This run uses the IHP SG13G2 PDK with a modified .lib file. The gates' delay, capacitance and power values were changed, so the results differ from those of the original IHP SG13G2. The other PDK files (.lef, .gds, wire RC) are unchanged.

File: config.mk
export PLATFORM = ihp-sg13g2
export DESIGN_NAME = pc_next_unit
export DESIGN_NICKNAME = d
export VERILOG_FILES = /design/src/rtl/pc_next_unit.sv
export SDC_FILE = /design/constraint.sdc
export NUM_CORES = 1
export LEC_CHECK = 0
export ABC_AREA = 0
export BUFFER_PORTS_ARGS = -buffer_cell sg13g2_buf_2
export CAP_MARGIN = 20
export CORE_UTILIZATION = 52
export DETAILED_ROUTE_END_ITERATION = 10
export GPL_TIMING_DRIVEN = 0
export LIB_FILES = /design/modified/sg13g2_stdcell_typ_1p20V_25C.lib
export PLACE_DENSITY = 0.82
export SLEW_MARGIN = 15
export SYNTH_ARGS = -nofsm -noshare
export SYNTH_HDL_FRONTEND = slang
export SYNTH_SLANG_ARGS = --single-unit
File: constraint.sdc
create_clock -name clk -period 3.9 [get_ports clk]
set_input_delay 0.78 -clock clk [delete_from_list [all_inputs] [get_ports clk]]
set_output_delay 0.78 -clock clk [all_outputs]
set_load 0.05 [all_outputs]
File: src/rtl/pc_next_unit.sv
// rtl/pc_next_unit.sv - next-PC selection with exception redirect and return-address stack
module pc_next_unit #(
    parameter int                 WIDTH      = 32,
    parameter logic [WIDTH-1:0]   RESET_PC   = 32'h0000_0000,
    parameter logic [WIDTH-1:0]   EXC_VECTOR = 32'h8000_0180,
    parameter int                 RAS_DEPTH  = 4
) (
    input  logic             clk,
    input  logic             rst,
    input  logic             stall,
    input  logic             branch,
    input  logic [WIDTH-1:0] signimm,
    input  logic             jump,
    input  logic [25:0]      jaddr,
    input  logic             jr,
    input  logic [WIDTH-1:0] jr_target,
    input  logic             link,
    input  logic             ret,
    input  logic             exc,
    input  logic             eret,
    output logic [WIDTH-1:0] pc,
    output logic [WIDTH-1:0] pc_plus4,
    output logic [WIDTH-1:0] pc_branch,
    output logic [WIDTH-1:0] epc,
    output logic [WIDTH-1:0] badaddr,
    output logic [WIDTH-1:0] ras_top,
    output logic             fault,
    output logic             ras_hit,
    output logic             ras_empty,
    output logic             ras_full
);

    localparam int             PW       = (RAS_DEPTH > 1) ? $clog2(RAS_DEPTH) : 1;
    localparam int             CW       = $clog2(RAS_DEPTH + 1);
    localparam logic [PW-1:0]  PTR_LAST = PW'(RAS_DEPTH - 1);
    localparam logic [CW-1:0]  CNT_FULL = CW'(RAS_DEPTH);

    // Circular return-address stack; ptr always indexes the current top entry.
    logic [WIDTH-1:0] ras_mem [RAS_DEPTH];
    logic [PW-1:0]    ptr;
    logic [CW-1:0]    count;

    logic [WIDTH-1:0] jump_target;
    logic [WIDTH-1:0] pc_next;
    logic [PW-1:0]    ptr_inc;
    logic [PW-1:0]    ptr_dec;
    logic             misaligned;
    logic             ras_en;
    logic             do_push;
    logic             do_pop;

    assign pc_plus4    = pc + WIDTH'(4);
    assign pc_branch   = pc_plus4 + (signimm << 2);
    assign jump_target = {pc_plus4[WIDTH-1:28], jaddr, 2'b00};

    assign ras_empty = (count == '0);
    assign ras_full  = (count == CNT_FULL);
    assign ras_top   = ras_empty ? '0 : ras_mem[ptr];

    // A misaligned jr becomes a fault unless a real exception already wins.
    assign misaligned = jr & (jr_target[1:0] != 2'b00) & ~exc;
    assign ras_en     = ~stall & ~exc & ~misaligned;
    assign do_push    = ras_en & link & (jump | jr);
    assign do_pop     = ras_en & jr & ret & ~ras_empty;

    assign ptr_inc = (ptr == PTR_LAST) ? '0 : ptr + PW'(1);
    assign ptr_dec = (ptr == '0) ? PTR_LAST : ptr - PW'(1);

    // Architectural next PC for an unstalled, non-trapping cycle; the RAS never steers it.
    always_comb begin
        pc_next = pc_plus4;
        if (eret) begin
            pc_next = epc;
        end else if (jr) begin
            pc_next = jr_target;
        end else if (jump) begin
            pc_next = jump_target;
        end else if (branch) begin
            pc_next = pc_branch;
        end
    end

    // PC, trap state, registered pulses and RAS updates in one clocked block.
    always_ff @(posedge clk) begin
        if (rst) begin
            pc      <= RESET_PC;
            epc     <= '0;
            badaddr <= '0;
            fault   <= 1'b0;
            ras_hit <= 1'b0;
            ptr     <= '0;
            count   <= '0;
            for (int i = 0; i < RAS_DEPTH; i++) begin
                ras_mem[i] <= '0;
            end
        end else begin
            fault   <= 1'b0;
            ras_hit <= 1'b0;
            if (exc) begin
                pc  <= EXC_VECTOR;
                epc <= pc;
            end else if (misaligned) begin
                pc      <= EXC_VECTOR;
                epc     <= pc;
                badaddr <= jr_target;
                fault   <= 1'b1;
            end else if (!stall) begin
                pc      <= pc_next;
                ras_hit <= jr & ret & ~ras_empty & (ras_top == jr_target);
                if (do_push && do_pop) begin
                    ras_mem[ptr] <= pc_plus4;
                end else if (do_push) begin
                    ras_mem[ptr_inc] <= pc_plus4;
                    ptr              <= ptr_inc;
                    if (!ras_full) begin
                        count <= count + CW'(1);
                    end
                end else if (do_pop) begin
                    ptr   <= ptr_dec;
                    count <= count - CW'(1);
                end
            end
        end
    end

endmodule

File: ihp-sg13g2_excerpts/config.mk
# From ihp-sg13g2/config.mk (excerpt)
# A value set with ?= is a default, which the design's own settings replace.
export DONT_USE_CELLS += \
sg13g2_lgcp_1 \
sg13g2_sighold \
sg13g2_slgcp_1 \
sg13g2_dfrbp_2
export IO_PLACER_V ?= Metal2
export IO_PLACER_H ?= Metal3
export CORE_MARGIN ?= 17.5
export PLACE_DENSITY ?= 0.65
export MIN_ROUTING_LAYER    ?= Metal2
export MAX_ROUTING_LAYER    ?= Metal5
File: ihp-sg13g2_excerpts/tech.lef
# From ihp-sg13g2/lef/sg13g2_tech.lef (excerpt)
LAYER Metal2
  TYPE ROUTING ;
  DIRECTION VERTICAL ;
  PITCH 0.48 ;
  WIDTH 0.20 ;
END Metal2
LAYER Metal3
  TYPE ROUTING ;
  DIRECTION HORIZONTAL ;
  PITCH 0.42 ;
  WIDTH 0.20 ;
END Metal3
LAYER Metal4
  TYPE ROUTING ;
  DIRECTION VERTICAL ;
  PITCH 0.48 ;
  WIDTH 0.20 ;
END Metal4
LAYER Metal5
  TYPE ROUTING ;
  DIRECTION HORIZONTAL ;
  PITCH 0.42 ;
  WIDTH 0.20 ;
END Metal5
# From ihp-sg13g2/lef/sg13g2_stdcell.lef (excerpt)
SITE CoreSite
  CLASS CORE ;
  SIZE 0.48 BY 3.78 ;
END CoreSite
File: ihp-sg13g2_excerpts/setRC.tcl
# From ihp-sg13g2/setRC.tcl (excerpt)
# kohm/um and pF/um, for estimates until the routed wires are extracted.
set_layer_rc -layer Metal2 -resistance 2.53519E-03 -capacitance 1.69121E-04
set_layer_rc -layer Metal3 -resistance 1.54329E-03 -capacitance 1.82832E-04
set_layer_rc -layer Metal4 -resistance 6.31424E-04 -capacitance 1.66454E-04
set_layer_rc -layer Metal5 -resistance 6.84051E-04 -capacitance 8.57431E-05
set_wire_rc -signal -resistance 2.07259E-03 -capacitance 1.73072E-04
set_wire_rc -clock -resistance 2.48603E-03 -capacitance 1.44812E-04
File: ihp-sg13g2_excerpts/modified/cells.lib
/* Modified .lib (not the original IHP SG13G2 values) */
/* Excerpt of the modified library that the flow read. Cells: for some kinds of gate, the type with
   the most total area after synthesis of run 1. Some cells of the worst setup path after synthesis
   of run 1 are included. Some of that path's arcs have their delay table, with only the index
   points near the path's slews and loads. Where several tables fit an arc's edges, the slowest sets
   its delay; tables that set no delay on this path are left out. The other tables are samples, cut
   to their first index points. Other cells, attributes and tables are omitted. */
/* /design/modified/sg13g2_stdcell_typ_1p20V_25C.lib (modified) */
library (sg13g2_stdcell_typ_1p20V_25C) {
  delay_model : table_lookup;
  capacitive_load_unit (1,pf);
  leakage_power_unit : "1pW";
  time_unit : "1ns";
  voltage_unit : "1V";
  nom_voltage : 1.2;
  power_lut_template (POWER_7x7ds1) {
    variable_1 : input_transition_time;
    variable_2 : total_output_net_capacitance;
  }
  lu_table_template (TIMING_DELAY_7x7ds1) {
    variable_1 : input_net_transition;
    variable_2 : total_output_net_capacitance;
  }
  power_lut_template (passive_POWER_7x1ds1) {
    variable_1 : input_transition_time;
  }
  cell (sg13g2_a21oi_1) {
    area : 9.072;
    cell_leakage_power : 64.1071;
    pin (Y) {
      direction : "output";
      function : "!((A1*A2)+B1)";
      internal_power () {
        related_pin : "B1";
        rise_power (POWER_7x7ds1) {
          index_1 ("0.0186, 0.0966, 0.174");
          index_2 ("0.001, 0.0234, 0.039");
          values ( \
            "0.00240321, 0.0028827, 0.00283847", \
            "0.00233951, 0.00261601, 0.00266748", \
            "0.00250454, 0.00253398, 0.00259774" \
          );
        }
      }
    }
    pin (A1) {
      direction : "input";
      capacitance : 0.00310434;
    }
    pin (A2) {
      direction : "input";
      capacitance : 0.00314097;
    }
    pin (B1) {
      direction : "input";
      capacitance : 0.00296464;
    }
  }
  cell (sg13g2_a221oi_1) {
    area : 14.5152;
    pin (Y) {
      direction : "output";
      function : "!((A1*A2)+(B1*B2)+C1)";
      timing () {
        related_pin : "A1";
        timing_sense : negative_unate;
        timing_type : combinational;
        when : "(A2 * !B1 * !B2 * !C1)";
        cell_fall (TIMING_DELAY_7x7ds1) {
          index_1 ("0.0186, 0.0966");
          index_2 ("0.001, 0.0234");
          values ( \
            "0.0420752, 0.124149", \
            "0.0716932, 0.158689" \
          );
        }
      }
    }
    pin (A1) {
      direction : "input";
      capacitance : 0.00305555;
    }
    pin (A2) {
      direction : "input";
      capacitance : 0.00309254;
    }
    pin (B1) {
      direction : "input";
      capacitance : 0.00301227;
    }
    pin (B2) {
      direction : "input";
      capacitance : 0.00311121;
    }
    pin (C1) {
      direction : "input";
      capacitance : 0.00294158;
    }
  }
  cell (sg13g2_and2_1) {
    area : 9.072;
    cell_leakage_power : 78.4377;
    pin (X) {
      direction : "output";
      function : "(A*B)";
      timing () {
        related_pin : "B";
        timing_sense : positive_unate;
        timing_type : combinational;
        cell_rise (TIMING_DELAY_7x7ds1) {
          index_1 ("0.0186, 0.0966");
          index_2 ("0.001, 0.0234, 0.039");
          values ( \
            "0.0793681, 0.156472, 0.205293", \
            "0.113996, 0.191984, 0.240867" \
          );
        }
      }
    }
    pin (A) {
      direction : "input";
      capacitance : 0.00241543;
    }
    pin (B) {
      direction : "input";
      capacitance : 0.00240931;
    }
  }
  cell (sg13g2_buf_1) {
    area : 7.2576;
    cell_leakage_power : 38.6109;
    pin (X) {
      direction : "output";
      function : "A";
    }
    pin (A) {
      direction : "input";
      capacitance : 0.00264817;
    }
  }
  cell (sg13g2_buf_4) {
    area : 14.5152;
    pin (X) {
      direction : "output";
      function : "A";
      timing () {
        related_pin : "A";
        timing_sense : positive_unate;
        timing_type : combinational;
        cell_rise (TIMING_DELAY_7x7ds1) {
          index_1 ("0.0186, 0.0966, 0.174, 0.3294");
          index_2 ("0.001, 0.0936, 0.156");
          values ( \
            "0.0956646, 0.197737, 0.257167", \
            "0.151959, 0.255628, 0.314748", \
            "0.191793, 0.298801, 0.357693", \
            "0.251122, 0.365373, 0.422775" \
          );
        }
      }
    }
    pin (A) {
      direction : "input";
      capacitance : 0.00433152;
    }
  }
  cell (sg13g2_dfrbpq_1) {
    area : 48.9888;
    cell_leakage_power : 357.361;
    pin (Q) {
      direction : "output";
      function : "IQ";
      timing () {
        related_pin : "CLK";
        timing_sense : non_unate;
        timing_type : rising_edge;
        cell_rise (TIMING_DELAY_7x7ds1) {
          index_1 ("0.0186, 0.0966, 0.174");
          index_2 ("0.001, 0.0234, 0.039");
          values ( \
            "0.115671, 0.163951, 0.196005", \
            "0.143473, 0.192179, 0.224319", \
            "0.162468, 0.211085, 0.243217" \
          );
        }
      }
    }
    pin (CLK) {
      direction : "input";
      capacitance : 0.00315744;
      internal_power () {
        rise_power (passive_POWER_7x1ds1) {
          index_1 ("0.0186, 0.0966");
          values ( \
            "0.0115991, 0.0111935" \
          );
        }
      }
    }
    pin (D) {
      direction : "input";
      capacitance : 0.00161837;
    }
    pin (RESET_B) {
      direction : "input";
      capacitance : 0.00579879;
    }
    ff (IQ,IQN) {
      clear : "RESET_B'";
      clocked_on : "CLK";
      next_state : "D";
    }
  }
  cell (sg13g2_inv_1) {
    area : 5.4432;
    cell_leakage_power : 23.3112;
    pin (Y) {
      direction : "output";
      function : "!(A)";
      timing () {
        related_pin : "A";
        timing_sense : negative_unate;
        timing_type : combinational;
        cell_rise (TIMING_DELAY_7x7ds1) {
          index_1 ("0.0186, 0.0966, 0.174");
          index_2 ("0.001, 0.0234, 0.039");
          values ( \
            "0.0156292, 0.0645216, 0.0973841", \
            "0.0302734, 0.096808, 0.13098", \
            "0.0375891, 0.122383, 0.16054" \
          );
        }
      }
    }
    pin (A) {
      direction : "input";
      capacitance : 0.00240866;
    }
  }
  cell (sg13g2_mux4_1) {
    area : 38.1024;
    cell_leakage_power : 246.437;
    pin (X) {
      direction : "output";
      function : "(A0*(!S0*!S1))+(A1*(S0*!S1))+(A2*(!S0*S1))+(A3*(S0*S1))";
      timing () {
        related_pin : "A0";
        timing_sense : positive_unate;
        timing_type : combinational;
        cell_rise (TIMING_DELAY_7x7ds1) {
          index_1 ("0.0186, 0.0966, 0.174");
          index_2 ("0.001, 0.0234, 0.039");
          values ( \
            "0.125119, 0.197629, 0.238549", \
            "0.155106, 0.227739, 0.268675", \
            "0.180183, 0.253679, 0.294633" \
          );
        }
      }
    }
    pin (A0) {
      direction : "input";
      capacitance : 0.00345018;
    }
    pin (A1) {
      direction : "input";
      capacitance : 0.00342208;
    }
    pin (A2) {
      direction : "input";
      capacitance : 0.0034485;
    }
    pin (A3) {
      direction : "input";
      capacitance : 0.00352508;
    }
    pin (S0) {
      direction : "input";
      capacitance : 0.0102285;
    }
    pin (S1) {
      direction : "input";
      capacitance : 0.00622238;
    }
  }
  cell (sg13g2_nand2_1) {
    area : 7.2576;
    cell_leakage_power : 47.1224;
    pin (Y) {
      direction : "output";
      function : "!(A*B)";
      internal_power () {
        related_pin : "B";
        rise_power (POWER_7x7ds1) {
          index_1 ("0.0186, 0.0966, 0.174");
          index_2 ("0.001, 0.0234");
          values ( \
            "0.00326086, 0.00350749", \
            "0.00300584, 0.00327993", \
            "0.00320032, 0.00317684" \
          );
        }
      }
    }
    pin (A) {
      direction : "input";
      capacitance : 0.00337654;
    }
    pin (B) {
      direction : "input";
      capacitance : 0.0034844;
    }
  }
  cell (sg13g2_nand4_1) {
    area : 10.8864;
    pin (Y) {
      direction : "output";
      function : "!(A*B*C*D)";
      timing () {
        related_pin : "C";
        timing_sense : negative_unate;
        timing_type : combinational;
        cell_fall (TIMING_DELAY_7x7ds1) {
          index_1 ("0.0186, 0.0966");
          index_2 ("0.001, 0.0234");
          values ( \
            "0.0776059, 0.251972", \
            "0.102743, 0.28136" \
          );
        }
      }
    }
    pin (A) {
      direction : "input";
      capacitance : 0.00335911;
    }
    pin (B) {
      direction : "input";
      capacitance : 0.0035221;
    }
    pin (C) {
      direction : "input";
      capacitance : 0.00354401;
    }
    pin (D) {
      direction : "input";
      capacitance : 0.00350923;
    }
  }
  cell (sg13g2_nor2_1) {
    area : 7.2576;
    cell_leakage_power : 41.4618;
    pin (Y) {
      direction : "output";
      function : "!(A+B)";
      timing () {
        related_pin : "A";
        timing_sense : negative_unate;
        timing_type : combinational;
        cell_rise (TIMING_DELAY_7x7ds1) {
          index_1 ("0.0186, 0.0966");
          index_2 ("0.001, 0.0234");
          values ( \
            "0.0520154, 0.214417", \
            "0.0813571, 0.25301" \
          );
        }
      }
    }
    pin (A) {
      direction : "input";
      capacitance : 0.00301027;
    }
    pin (B) {
      direction : "input";
      capacitance : 0.00288987;
    }
  }
  cell (sg13g2_o21ai_1) {
    area : 9.072;
    cell_leakage_power : 68.3856;
    pin (Y) {
      direction : "output";
      function : "!((A1+A2)*B1)";
      timing () {
        related_pin : "A2";
        timing_sense : negative_unate;
        timing_type : combinational;
        cell_fall (TIMING_DELAY_7x7ds1) {
          index_1 ("0.0186, 0.0966");
          index_2 ("0.001, 0.0234");
          values ( \
            "0.042075, 0.14303", \
            "0.0669452, 0.180553" \
          );
        }
      }
    }
    pin (A1) {
      direction : "input";
      capacitance : 0.0030344;
    }
    pin (A2) {
      direction : "input";
      capacitance : 0.00300654;
    }
    pin (B1) {
      direction : "input";
      capacitance : 0.00288867;
    }
  }
  cell (sg13g2_or2_1) {
    area : 9.072;
    cell_leakage_power : 41.3622;
    pin (X) {
      direction : "output";
      function : "(A+B)";
      timing () {
        related_pin : "A";
        timing_sense : positive_unate;
        timing_type : combinational;
        cell_rise (TIMING_DELAY_7x7ds1) {
          index_1 ("0.0186, 0.0966, 0.174");
          index_2 ("0.001, 0.0234");
          values ( \
            "0.0535484, 0.116224", \
            "0.0888539, 0.152027", \
            "0.111622, 0.175621" \
          );
        }
      }
    }
    pin (A) {
      direction : "input";
      capacitance : 0.00224656;
    }
    pin (B) {
      direction : "input";
      capacitance : 0.00209038;
    }
  }
  cell (sg13g2_tiehi) {
    area : 7.2576;
    cell_leakage_power : 41.8076;
    pin (L_HI) {
      direction : "output";
      function : "1";
    }
  }
  cell (sg13g2_xnor2_1) {
    area : 14.5152;
    cell_leakage_power : 138.285;
    pin (Y) {
      direction : "output";
      function : "!(A^B)";
      timing () {
        related_pin : "B";
        timing_sense : positive_unate;
        timing_type : combinational;
        when : "A";
        cell_rise (TIMING_DELAY_7x7ds1) {
          index_1 ("0.0186, 0.0966, 0.174");
          index_2 ("0.001, 0.0234, 0.039, 0.0648, 0.108");
          values ( \
            "0.0803248, 0.159177, 0.209691, 0.29365, 0.434618", \
            "0.118391, 0.199021, 0.250004, 0.333973, 0.474696", \
            "0.143581, 0.225267, 0.276494, 0.360505, 0.501285" \
          );
        }
      }
      timing () {
        related_pin : "B";
        timing_sense : non_unate;
        timing_type : combinational;
        cell_rise (TIMING_DELAY_7x7ds1) {
          index_1 ("0.0186, 0.0966, 0.174");
          index_2 ("0.001, 0.0234, 0.039, 0.0648, 0.108");
          values ( \
            "0.0556252, 0.212648, 0.318875, 0.494251, 0.787536", \
            "0.0890181, 0.255143, 0.361712, 0.537228, 0.831086", \
            "0.109961, 0.295586, 0.403299, 0.578832, 0.872473" \
          );
        }
      }
    }
    pin (A) {
      direction : "input";
      capacitance : 0.00539692;
    }
    pin (B) {
      direction : "input";
      capacitance : 0.00488478;
    }
  }
}
The following results are with the modified .lib, not the original.
# Use of the excerpt's cells after synthesis of run 1
[synth_cell_usage]
columns = ["cell_type", "n", "total_area_um2"]
rows = [
  ["dfrbpq_1", 233, 11414.4],
  ["nand2_1", 424, 3077.2],
  ["a21oi_1", 246, 2231.7],
  ["buf_1", 182, 1320.9],
  ["xnor2_1", 89, 1291.9],
  ["mux4_1", 32, 1219.3],
  ["o21ai_1", 124, 1124.9],
  ["nor2_1", 139, 1008.8],
  ["inv_1", 85, 462.7],
  ["a221oi_1", 31, 450.0],
  ["and2_1", 38, 344.7],
  ["nand4_1", 26, 283.0],
  ["or2_1", 14, 127.0],
  ["buf_4", 7, 101.6],
  ["tiehi", 1, 7.3],
  ["other types (21)", 338, 4034.4],
  ["total", 2009, 28499.7],
]

# Worst setup path after synthesis of run 1, arc by arc
# OpenSTA, ideal clock, no wires.
[synth_path_start]
kind = "input to output"
port_arrival_ns = 0.7800
[synth_arcs]
columns = ["cell_type", "pins", "edges", "in_slew_ns", "output_load_pF", "cell_delay_ns", "out_arrival_ns"]
rows = [
  ["buf_2", "A->X", "rise->rise", 0.0000, 0.0201, 0.1029, 0.8829],
  ["o21ai_1", "A2->Y", "rise->fall", 0.0695, 0.0031, 0.0684, 0.9514],
  ["a221oi_1", "A1->Y", "fall->rise", 0.0444, 0.0027, 0.1076, 1.0590],
  ["buf_1", "A->X", "rise->rise", 0.0848, 0.0139, 0.1565, 1.2156],
  ["a21o_1", "A1->X", "rise->rise", 0.0908, 0.0031, 0.0989, 1.3145],
  ["buf_2", "A->X", "rise->rise", 0.0254, 0.0134, 0.1058, 1.4203],
  ["nand4_1", "C->Y", "rise->fall", 0.0530, 0.0058, 0.1267, 1.5470],
  ["and2_1", "A->X", "fall->fall", 0.1031, 0.0064, 0.1182, 1.6652],
  ["a221oi_1", "B2->Y", "fall->rise", 0.0368, 0.0045, 0.1193, 1.7844],
  ["buf_4", "A->X", "rise->rise", 0.1036, 0.0124, 0.1683, 1.9528],
  ["a221oi_1", "B2->Y", "rise->fall", 0.0452, 0.0114, 0.0863, 2.0391],
  ["a221oi_1", "B1->Y", "fall->rise", 0.1003, 0.0045, 0.1272, 2.1663],
  ["buf_4", "A->X", "rise->rise", 0.1043, 0.0241, 0.1819, 2.3482],
  ["a221oi_1", "A1->Y", "rise->fall", 0.0597, 0.0042, 0.0696, 2.4178],
  ["buf_4", "A->X", "fall->fall", 0.0766, 0.0131, 0.1333, 2.5511],
  ["o21ai_1", "A2->Y", "fall->rise", 0.0366, 0.0031, 0.0859, 2.6370],
  ["buf_2", "A->X", "rise->rise", 0.0766, 0.0156, 0.1439, 2.7809],
  ["and2_1", "B->X", "rise->rise", 0.0613, 0.0080, 0.1225, 2.9034],
  ["xnor2_1", "B->Y", "rise->rise", 0.0532, 0.0049, 0.1111, 3.0145],
  ["xnor2_1", "B->Y", "rise->rise", 0.0988, 0.0500, 0.4377, 3.4522],
]
[synth_path_end]
arrival_time_ns = 3.4522
required_time_ns = 3.1200
path_slack_ns = -0.3322

The following results are with the modified .lib, not the original.
==> results of run 1 <==
cell type report:
type	instances	area [um^2]
Buffer	201	1760
Tie cell	233	1690
Inverter	86	490
Clock buffer	43	1720
Multi-Input combinational cell	1465	14900
Sequential cell	233	11400
Fill cell	2503	16400
Timing Repair Buffer	582	5460
layer usage:
| layer | track usage (%) | routed length, um | vias up |
|---|---|---|---|
| Metal2 | 42.8 | 43400 | 8725 |
| Metal1 | - | - | 8400 |
| Metal4 | 3.46 | 15700 | 69 |
| Metal3 | 24.9 | 40100 | 1787 |
| Metal5 | 0.295 | 820 | - |
report_power, final:
group          total [W]  switching [W]  internal, W
clock network    0.00230       0.000832      0.00146
registers        0.00345      0.0000178      0.00343
logic           0.000885       0.000541     0.000344
flip-flops by register name, indices dropped and copies added (netlist names), named ones only:
signal / cells
pc: 32
ras_mem: 128
count: 3
badaddr: 32
epc: 32
fault: 1
ras_hit: 1
ptr: 2
cell usage after synthesis:
| cell | instances |
|---|---|
| nand2_1 | 424 |
| a21oi_1 | 246 |
| dfrbpq_1 | 233 |
| buf_1 | 182 |
| nor2_1 | 139 |
| o21ai_1 | 124 |
| xnor2_1 | 89 |
| inv_1 | 85 |
| nand3_1 | 40 |
| and2_1 | 38 |
| nor2b_1 | 36 |
| xor2_1 | 35 |
| mux4_1 | 32 |
| nor3_1 | 32 |
| a221oi_1 | 31 |
| mux2_1 | 30 |
| buf_2 | 27 |
| nand4_1 | 26 |
| a22oi_1 | 23 |
| nor4_1 | 20 |
| nand2b_1 | 18 |
| a21o_1 | 16 |
| and3_1 | 14 |
| or2_1 | 14 |
| and4_1 | 11 |
| buf_8 | 8 |
| buf_4 | 7 |
| nand3b_1 | 7 |
| or3_1 | 6 |
| nor2_2 | 4 |
| nor4_2 | 4 |
| or4_1 | 3 |
| nor3_2 | 2 |
| a21oi_2 | 1 |
| inv_4 | 1 |
| tiehi | 1 |
timing repair:
action	CTS	global route
pin swaps	60	57
endpoints found under the setup margin	44	25
resized for setup	136	56
setup buffers	143	86
hold buffers	0	0
through the flow:
step | setup TNS, ns | power (W)
5_1_grt | -11.49 | 0.00674
4_1_cts | -5.24 | 0.00656
3_3_place_gp | -3.47 | 0.00423
3_5_place_dp | -11.59 | 0.00427
6_report | -7.70 | 0.00663
2_1_floorplan | -0.953 | 0.00400
critical path: cells and delay by family (launching register included):
kind | cells | cell delay [ns]
xor+xnor | 2 | 0.35
flops | 1 | 0.15
compound gates | 7 | 0.87
buf+inv | 19 | 2.30
simple gates | 4 | 0.77
mux | 1 | 0.17
how the worst max path moves through the flow:
| stage | startpoint | slack [ns] | cells past startpoint | endpoint |
|---|---|---|---|---|
| after detailed placement | pc[7] | -1.04 | 22 | pc_branch[31] |
| after floorplan | signimm[0] | -0.28 | 20 | pc_branch[26] |
| after global placement | signimm[2] | -0.68 | 21 | pc_branch[31] |
| after CTS | pc[5] | -0.54 | 22 | pc_branch[31] |
| after global routing | pc[9] | -1.0 | 33 | pc[31] |
| final | pc[9] | -0.80 | 33 | pc[31] |
kinds of logic after synthesis:
family,Yosys count
AOI/OAI and AO/OA,441
xor gates and xnor gates,124
buffers and inverters,310
DFF,233
muxes,62
other,1
and+or+nand+nor,838
==> results.cfg, run 1 <==
[place]
place_inst = 2634
dpl_worst_slack_ns = -1.04
dpl-instance-area_um2 = 33600
port_buffers = 268
place_hpwl_um = 77400
routabilityCongestion = 0.518

[pwr]
leakagePower_nw = 821
power.density_nw_per_um2 = 177
ir_drop_v = 0.00804

[finish]
finalInstanceArea_um2 = 37500
drive_above_1_share_pct = 15.8
num_antenna_cells = 0
finish.utilization_pct = 69.5
final_cell_mix = buf_1 (437), nand2_1 (422), buf_2 (283)
final_nets = 2941
stdcell_count = 2843
final_common_cell = buf_1
layout-area-overhead-vs-synth_pct = 31.5

[yosys]
syn-cell-area_um2 = 28500
synth_warnings = 1
synth_xor_area_share_pct = 6.32
synthMuxAreaShare_pct = 6.19
synthSimpleGateAreaFrac_pct = 24.2
ys_ff_latch = 233
synth_comb_area_leader = simple AND/OR/NAND/NOR gates
yosysTopAreaCellShare_pct = 40.1
ys_types = 36
avgSynthCellArea_um2 = 14.2
synth-compound-area-share_pct = 15.0
seq_area_frac_synth_pct = 40.1
netlist_top_cells_area = dfrbpq_1 (40%), nand2_1 (11%), a21oi_1 (7.8%), buf_1 (4.6%), xnor2_1 (4.5%)
postSynthCellCount = 2009
post-synth-top-area-cell = dfrbpq_1

[timing]
fin_crit_sh_pct = 120
rsz0062_at_grt = yes
hold_viol = 0
fin_skew_ns = 0.0132
fin_crit_ns = 4.70
final_max_slew_viol_count = 0
setup_viol = 18
clock.fmax_ghz = 0.213
drv_fanout = 0
worstMarginPinSlew_ns = 0.849
hold_slack_ns = 0.230
fin_ws_ns = -0.797
slew_headroom_pct = 66.2

[global_routing]
grt_first_pass_wirelength_um = 140000
grt_usage_pct = 17.3
grt_antenna_before_repair = 0
grt_max_degree = 9
first_global_vias = 17092
gr-total-overflow = 0

[drt]
ant_nets = 0
drc_errors = 0
avgViaCountPerCell = 6.68
vias = 18981
avgRoutedWirePerCell_um = 35.2
firstDrtPassIters = 5
drtIter0Drc = 2191
drt_wl_total_um = 100000

[critical_path]
timing.rr.start = pc[9]
crit_top_cell = buf_1
r2r_end = pc[31]
ff2ff_setup_slack_ns = -0.80
startpoint_type = register
cp-end-kind = register
cp_max_fo = 4
slowest_delay_ns = 0.23
arrival_ns = 5.05
worstPathRequired_ns = 4.25
reg2reg_depth = 33
slowest_stage = and4_2
worstSetupPathType = reg -> reg

[worst_hold_path]
holdPathEnd = ras_mem[3][0]
hp-class = reg -> reg
min_from = ras_mem[3][0]
whs_path_depth = 2

[cts]
clockBufferDepth = 3
cts_sinks = 233
cts-root-buf = buf_8
clock_latency_ns = 0.46
cts_tree = built
numCtsBuffers = 39
cts.clk_slew.worst_paths_ns = 0.04
htree_levels = 3

[floorplanning]
tapCellCount = 0
initial_core_util_pct = 52.9
die_w_um = 269
die_y_um = 269
die_area_um2 = 72400
io_pins = 296
coreArea_um2 = 53900
rows = 61

[job]
cap_violations = 0

[outcome]
violations = setup timing
status = finished, violations left
(Power assumes the default switching activity.)
==> inputs of run 2 (changes only) <==
--- a/config.mk
+++ b/config.mk
@@ -8,11 +8,13 @@
 export ABC_AREA = 0
 export BUFFER_PORTS_ARGS = -buffer_cell sg13g2_buf_2
 export CAP_MARGIN = 20
-export CORE_UTILIZATION = 52
+export CELL_PAD_IN_SITES_DETAIL_PLACEMENT = 2
+export CELL_PAD_IN_SITES_GLOBAL_PLACEMENT = 2
+export CORE_UTILIZATION = 33
 export DETAILED_ROUTE_END_ITERATION = 10
 export GPL_TIMING_DRIVEN = 0
 export LIB_FILES = /design/modified/sg13g2_stdcell_typ_1p20V_25C.lib
-export PLACE_DENSITY = 0.82
+export PLACE_DENSITY = 0.83
 export SLEW_MARGIN = 15
 export SYNTH_ARGS = -nofsm -noshare
 export SYNTH_HDL_FRONTEND = slang
The following results are with the modified .lib, not the original.
==> results.cfg, run 2 (synthesis gave the netlist of run 1 again) <==
[outcome]
status = finished, violations left
violations = setup timing

[floorplanning]
io_pins = 296
coreArea_um2 = 85400
rows = 77
initial_core_util_pct = 33.4
tapCellCount = 0
die_w_um = 329
die_area_um2 = 108000
die_y_um = 329

[finish]
final_cell_mix = nand2_1 (422), buf_1 (406), buf_2 (281)
seqCellArea_um2 = 11400
regMostFlops = ras_mem
drive_above_1_share_pct = 16.5
num_antenna_cells = 0
largest_reg_flops = 128
fillers = 5838
layout-area-overhead-vs-synth_pct = 32.5
final_nets = 2921
multi_input_area_um2 = 15000
final_common_cell = nand2_1

[cts]
clock_latency_ns = 0.40
clockBufferDepth = 3
cts-root-buf = buf_16
numCtsBuffers = 39
cts.clk_slew.worst_paths_ns = 0.04
cts_sinks = 233
htree_levels = 3
cts_tree = built
cts_hold_buf = 0

[pwr]
ir_drop_v = 0.0206
leakagePower_nw = 2130
power.density_nw_per_um2 = 184

[worst_hold_path]
whs_path_depth = 2
hp-class = reg -> reg

[timing]
fin_crit_sh_pct = 121
clock.fmax_ghz = 0.212
fin_skew_ns = 0.00943
setup_viol = 17
drv_fanout = 0
hold_slack_ns = 0.234
setup_tns_ns = -9.32
fin_ws_ns = -0.809
final_max_slew_viol_count = 0
hold_viol = 0
slew_headroom_pct = 72.1
rsz0062_at_grt = yes
fin_crit_ns = 4.71
worstMarginPinSlew_ns = 0.700

[global_routing]
gr-total-overflow = 0
grt_antenna_before_repair = 1
grt_first_pass_wirelength_um = 169000
first_global_vias = 18190
grt_max_degree = 9
grt_usage_pct = 14.3

[place]
routabilityCongestion = 0.497
port_buffers = 268
dpl_worst_slack_ns = -1.34
place_hpwl_um = 95000

[critical_path]
reg2reg_depth = 28
ff2ff_setup_slack_ns = -0.08
arrival_ns = 3.93
timing.rr.start = pc[9]
slowest_stage = nor4_2
worstPathRequired_ns = 3.12
startpoint = pc[12]
cp-end-kind = output pin
slowest_delay_ns = 0.25
cp_max_fo = 8
startpoint_type = register
cp_cell_sequence = buf_8 > buf_16 > nand4_1 > buf_4 > buf_1 > nor4_2 > xnor2_1 > buf_8 > buf_1 > or2_1 > a221oi_1 > or4_1 > a21oi_2 > a221oi_1 > buf_4 > buf_1 > buf_8 > buf_16 > a22oi_1 > a221oi_1 > xnor2_1 > xnor2_1 > buf_4
worstSetupPathType = reg -> out
r2r_end = pc[18]
cp-endpoint = pc_branch[28]

[drt]
avgRoutedWirePerCell_um = 43.5
firstDrtPassIters = 5
drtIter0Drc = 1427
drc_errors = 0
avgViaCountPerCell = 6.53
ant_nets = 0
drt_wl_total_um = 123000
vias = 18430

[job]
cap_violations = 0
==> run 2: cell types whose count changed in the layout (fill, tap and decap cells not counted), sizes merged <==
cell,before,now
buf,826,806
==> run 2: how the worst min path moves through the flow <==
stage | from | to | slack [ns]
CTS | ras_mem[3][1] | ras_mem[3][1] | 0.23
floorplan | ras_mem[3][0] | ras_mem[3][0] | 0.21
finish | ras_mem[3][0] | ras_mem[3][0] | 0.23
global route | ras_mem[3][0] | ras_mem[3][0] | 0.24
detailed placement | ras_mem[3][1] | ras_mem[3][1] | 0.22
global placement | ras_mem[3][1] | ras_mem[3][1] | 0.21
==> run 2: through the flow <==
| stage | instances | total power (W) | instance area [um^2] | utilization, % |
|---|---|---|---|---|
| 5_1_grt | 2823 | 0.00706 | 37800 | 44.2 |
| 2_1_floorplan | 2241 | 0.00400 | 30200 | - |
| 3_3_place_gp | 2509 | 0.00426 | 32700 | 38.3 |
| 6_report | 2823 | 0.00694 | 37800 | 44.2 |
| 4_1_cts | 2804 | 0.00685 | 37300 | 43.6 |
| 3_5_place_dp | 2634 | 0.00431 | 33600 | 39.3 |
==> run 2: routing by layer <==
layer	vias to the layer above	wire length, um	GRT usage [%]
Metal1	8353	-	-
Metal3	806	50200	20.8
Metal5	-	524	0.105
Metal4	21	7540	1.19
Metal2	9250	64500	36.9
==> run 2: power breakdown <==
part           switching [W]  internal [W]
clock network       0.000912       0.00165
logic               0.000579      0.000351
registers          0.0000216       0.00343
==> run 2: worst max-delay path: cells and delay by family, from the launching register on <==
family          cells  cell delay (ns)
simple gates        4             0.66
xor+xnor            3             0.55
flops               1             0.16
buf+inv            11             1.57
compound gates      5             0.59
==> run 2: repair_timing <==
item                                    in CTS  in global routing
resized for setup                          145                 78
endpoints found under the setup margin      51                 40
setup buffers                              160                 69
pin swaps                                   58                 75
==> run 2: cell type report <==
type,instances,share of cell area [%]
Sequential cell,233,30.3
Clock buffer,43,5.07
Timing Repair Buffer,561,14.5
Multi-Input combinational cell,1465,39.6
Inverter,86,1.32
Tie cell,233,4.48
Buffer,202,4.76
==> inputs of run 3 (changes only) <==
--- a/config.mk
+++ b/config.mk
@@ -11,6 +11,7 @@
 export CELL_PAD_IN_SITES_DETAIL_PLACEMENT = 2
 export CELL_PAD_IN_SITES_GLOBAL_PLACEMENT = 2
 export CORE_UTILIZATION = 33
+export CTS_BUF_LIST = sg13g2_buf_16
 export DETAILED_ROUTE_END_ITERATION = 10
 export GPL_TIMING_DRIVEN = 0
 export LIB_FILES = /design/modified/sg13g2_stdcell_typ_1p20V_25C.lib
==> constraint.sdc (replaced) <==
create_clock -name clk -period 3.9 [get_ports clk]
set_input_delay 0.78 -clock clk [delete_from_list [all_inputs] [get_ports clk]]
set_output_delay 0.78 -clock clk [all_outputs]
set_load 0.02 [all_outputs]
The following results are with the modified .lib, not the original.
==> results.cfg, run 3 (synthesis gave the netlist of run 1 again) <==
[timing]
rsz0062_at_grt = yes
final_max_slew_viol_count = 0
fin_ws_ns = -0.856
worstMarginPinSlew_ns = 0.805
slew_headroom_pct = 67.9
clock.fmax_ghz = 0.210
fin_skew_ns = 0.0114
fin_crit_ns = 4.76
hold_viol = 0
setup_viol = 17
fin_crit_sh_pct = 122
setup_tns_ns = -9.23
drv_fanout = 0

[floorplanning]
die_y_um = 329
die_area_um2 = 108000
rows = 77
coreArea_um2 = 85400
tapCellCount = 0
io_pins = 296
die_w_um = 329
initial_core_util_pct = 33.4

[critical_path]
cp-end-kind = output pin
crit_top_cell = a221oi_1
timing.rr.start = pc[7]
cp_max_fo = 8
reg2reg_depth = 33
ff2ff_setup_slack_ns = -0.43
slowest_stage = nor4_2
path_delay_family = buffers and inverters
worstPathRequired_ns = 3.12
slowest_delay_ns = 0.24
r2r_end = pc[16]
arrival_ns = 3.98
critPathBufInv = 6
cp_cell_sequence = buf_1 > buf_8 > xnor2_1 > nand4_1 > a21oi_1 > o21ai_1 > a221oi_1 > buf_4 > a221oi_1 > buf_2 > a221oi_1 > buf_4 > a221oi_1 > nor4_2 > o21ai_1 > a21oi_2 > nor2_2 > xnor2_1 > buf_2
worstSetupPathType = in -> out
startpoint_type = primary input

[finish]
finalInstanceArea_um2 = 37400
fillers = 5841
drive_above_1_share_pct = 15.8
num_antenna_cells = 0
finish.utilization_pct = 43.8
final_nets = 2930
final_common_cell = buf_1
layout-area-overhead-vs-synth_pct = 31.2
regMostFlops = ras_mem
largest_reg_flops = 128
final_cell_mix = buf_1 (430), nand2_1 (423), buf_2 (296)

[drt]
avgRoutedWirePerCell_um = 44.0
drtIter0Drc = 1727
avgViaCountPerCell = 6.57
vias = 18614
firstDrtPassIters = 5
drc_errors = 0
ant_nets = 0
drt_wl_total_um = 125000

[pwr]
power.total_w = 0.00684
power.density_nw_per_um2 = 183
ir_drop_v = 0.00612
leakagePower_nw = 2150

[global_routing]
grt_max_degree = 9
gr-total-overflow = 0
grt_antenna_before_repair = 0
grt_usage_pct = 14.2
first_global_vias = 18185
grt_first_pass_wirelength_um = 168000

[worst_hold_path]
hp-class = reg -> reg
min_from = ras_mem[3][3]
whs_path_depth = 2
holdPathEnd = ras_mem[3][3]

[cts]
clock_latency_ns = 0.40
clockBufferDepth = 3
htree_levels = 3
cts_sinks = 233
cts.clk_slew.worst_paths_ns = 0.03
numCtsBuffers = 39
cts_tree = built
cts-root-buf = buf_16

[place]
dpl-instance-area_um2 = 33600
port_buffers = 268
place_hpwl_um = 95000
routabilityCongestion = 0.484
dpl_worst_slack_ns = -1.15

[job]
cap_violations = 0

[outcome]
status = finished, violations left
violations = setup timing
## run 3: layout make-up
| class | instances | area (um^2) | area share, % |
|---|---|---|---|
| Inverter | 86 | 490 | 1.31 |
| Clock buffer | 42 | 1910 | 5.09 |
| Buffer | 200 | 1770 | 4.73 |
| Timing Repair Buffer | 572 | 5170 | 13.8 |
| Tie cell | 233 | 1690 | 4.52 |
| Multi-Input combinational cell | 1465 | 14900 | 39.9 |
| Clock inverter | 1 | 5.44 | 0.0146 |
| Sequential cell | 233 | 11400 | 30.6 |
## run 3: how the worst max path moves through the flow
stage | from | endpoint | slack, ns | depth (start not counted)
detailed placement | pc[7] | pc_branch[31] | -1.15 | 22
finish | signimm[7] | pc_branch[31] | -0.86 | 19
floorplan | signimm[0] | pc_branch[26] | -0.07 | 20
global route | pc[11] | pc_branch[31] | -0.94 | 21
global placement | pc[9] | pc_branch[31] | -0.73 | 20
CTS | pc[9] | pc_branch[31] | -0.54 | 20
## run 3: routing by layer
metal   share of wire, %  track usage, %  routed length (um)
Metal2                53            36.5               65400
Metal3                40            20.4               50200
Metal4               6.9            1.36                8600
Metal5              0.25          0.0957                 308
## run 3: worst min-delay path: cells and delay by family (launching register included)
| kind | cells | cell delay [ns] |
|---|---|---|
| and+or+nand+nor | 1 | 0.03 |
| DFF | 1 | 0.13 |
| AOI/OAI and AO/OA | 1 | 0.04 |
## run 3: stage by stage
stage          hold slack (ns)  cells
4_1_cts                  0.230   2805
2_1_floorplan            0.205   2241
5_1_grt                  0.234   2832
3_3_place_gp             0.213   2509
3_5_place_dp             0.222   2634
6_report                 0.234   2832
## run 3: timing repair
item | in CTS | in global routing
setup endpoints to repair | 47 | 38
setup buffers | 149 | 58
pin swaps | 69 | 54
gates resized for setup | 130 | 34
hold buffers | 0 | 0
## run 3: where the power goes
group | internal (W) | total [W] | switching [W]
sequential | 0.00343 | 0.00345 | 0.0000217
clock | 0.00164 | 0.00255 | 0.000907
combinational | 0.000329 | 0.000833 | 0.000504
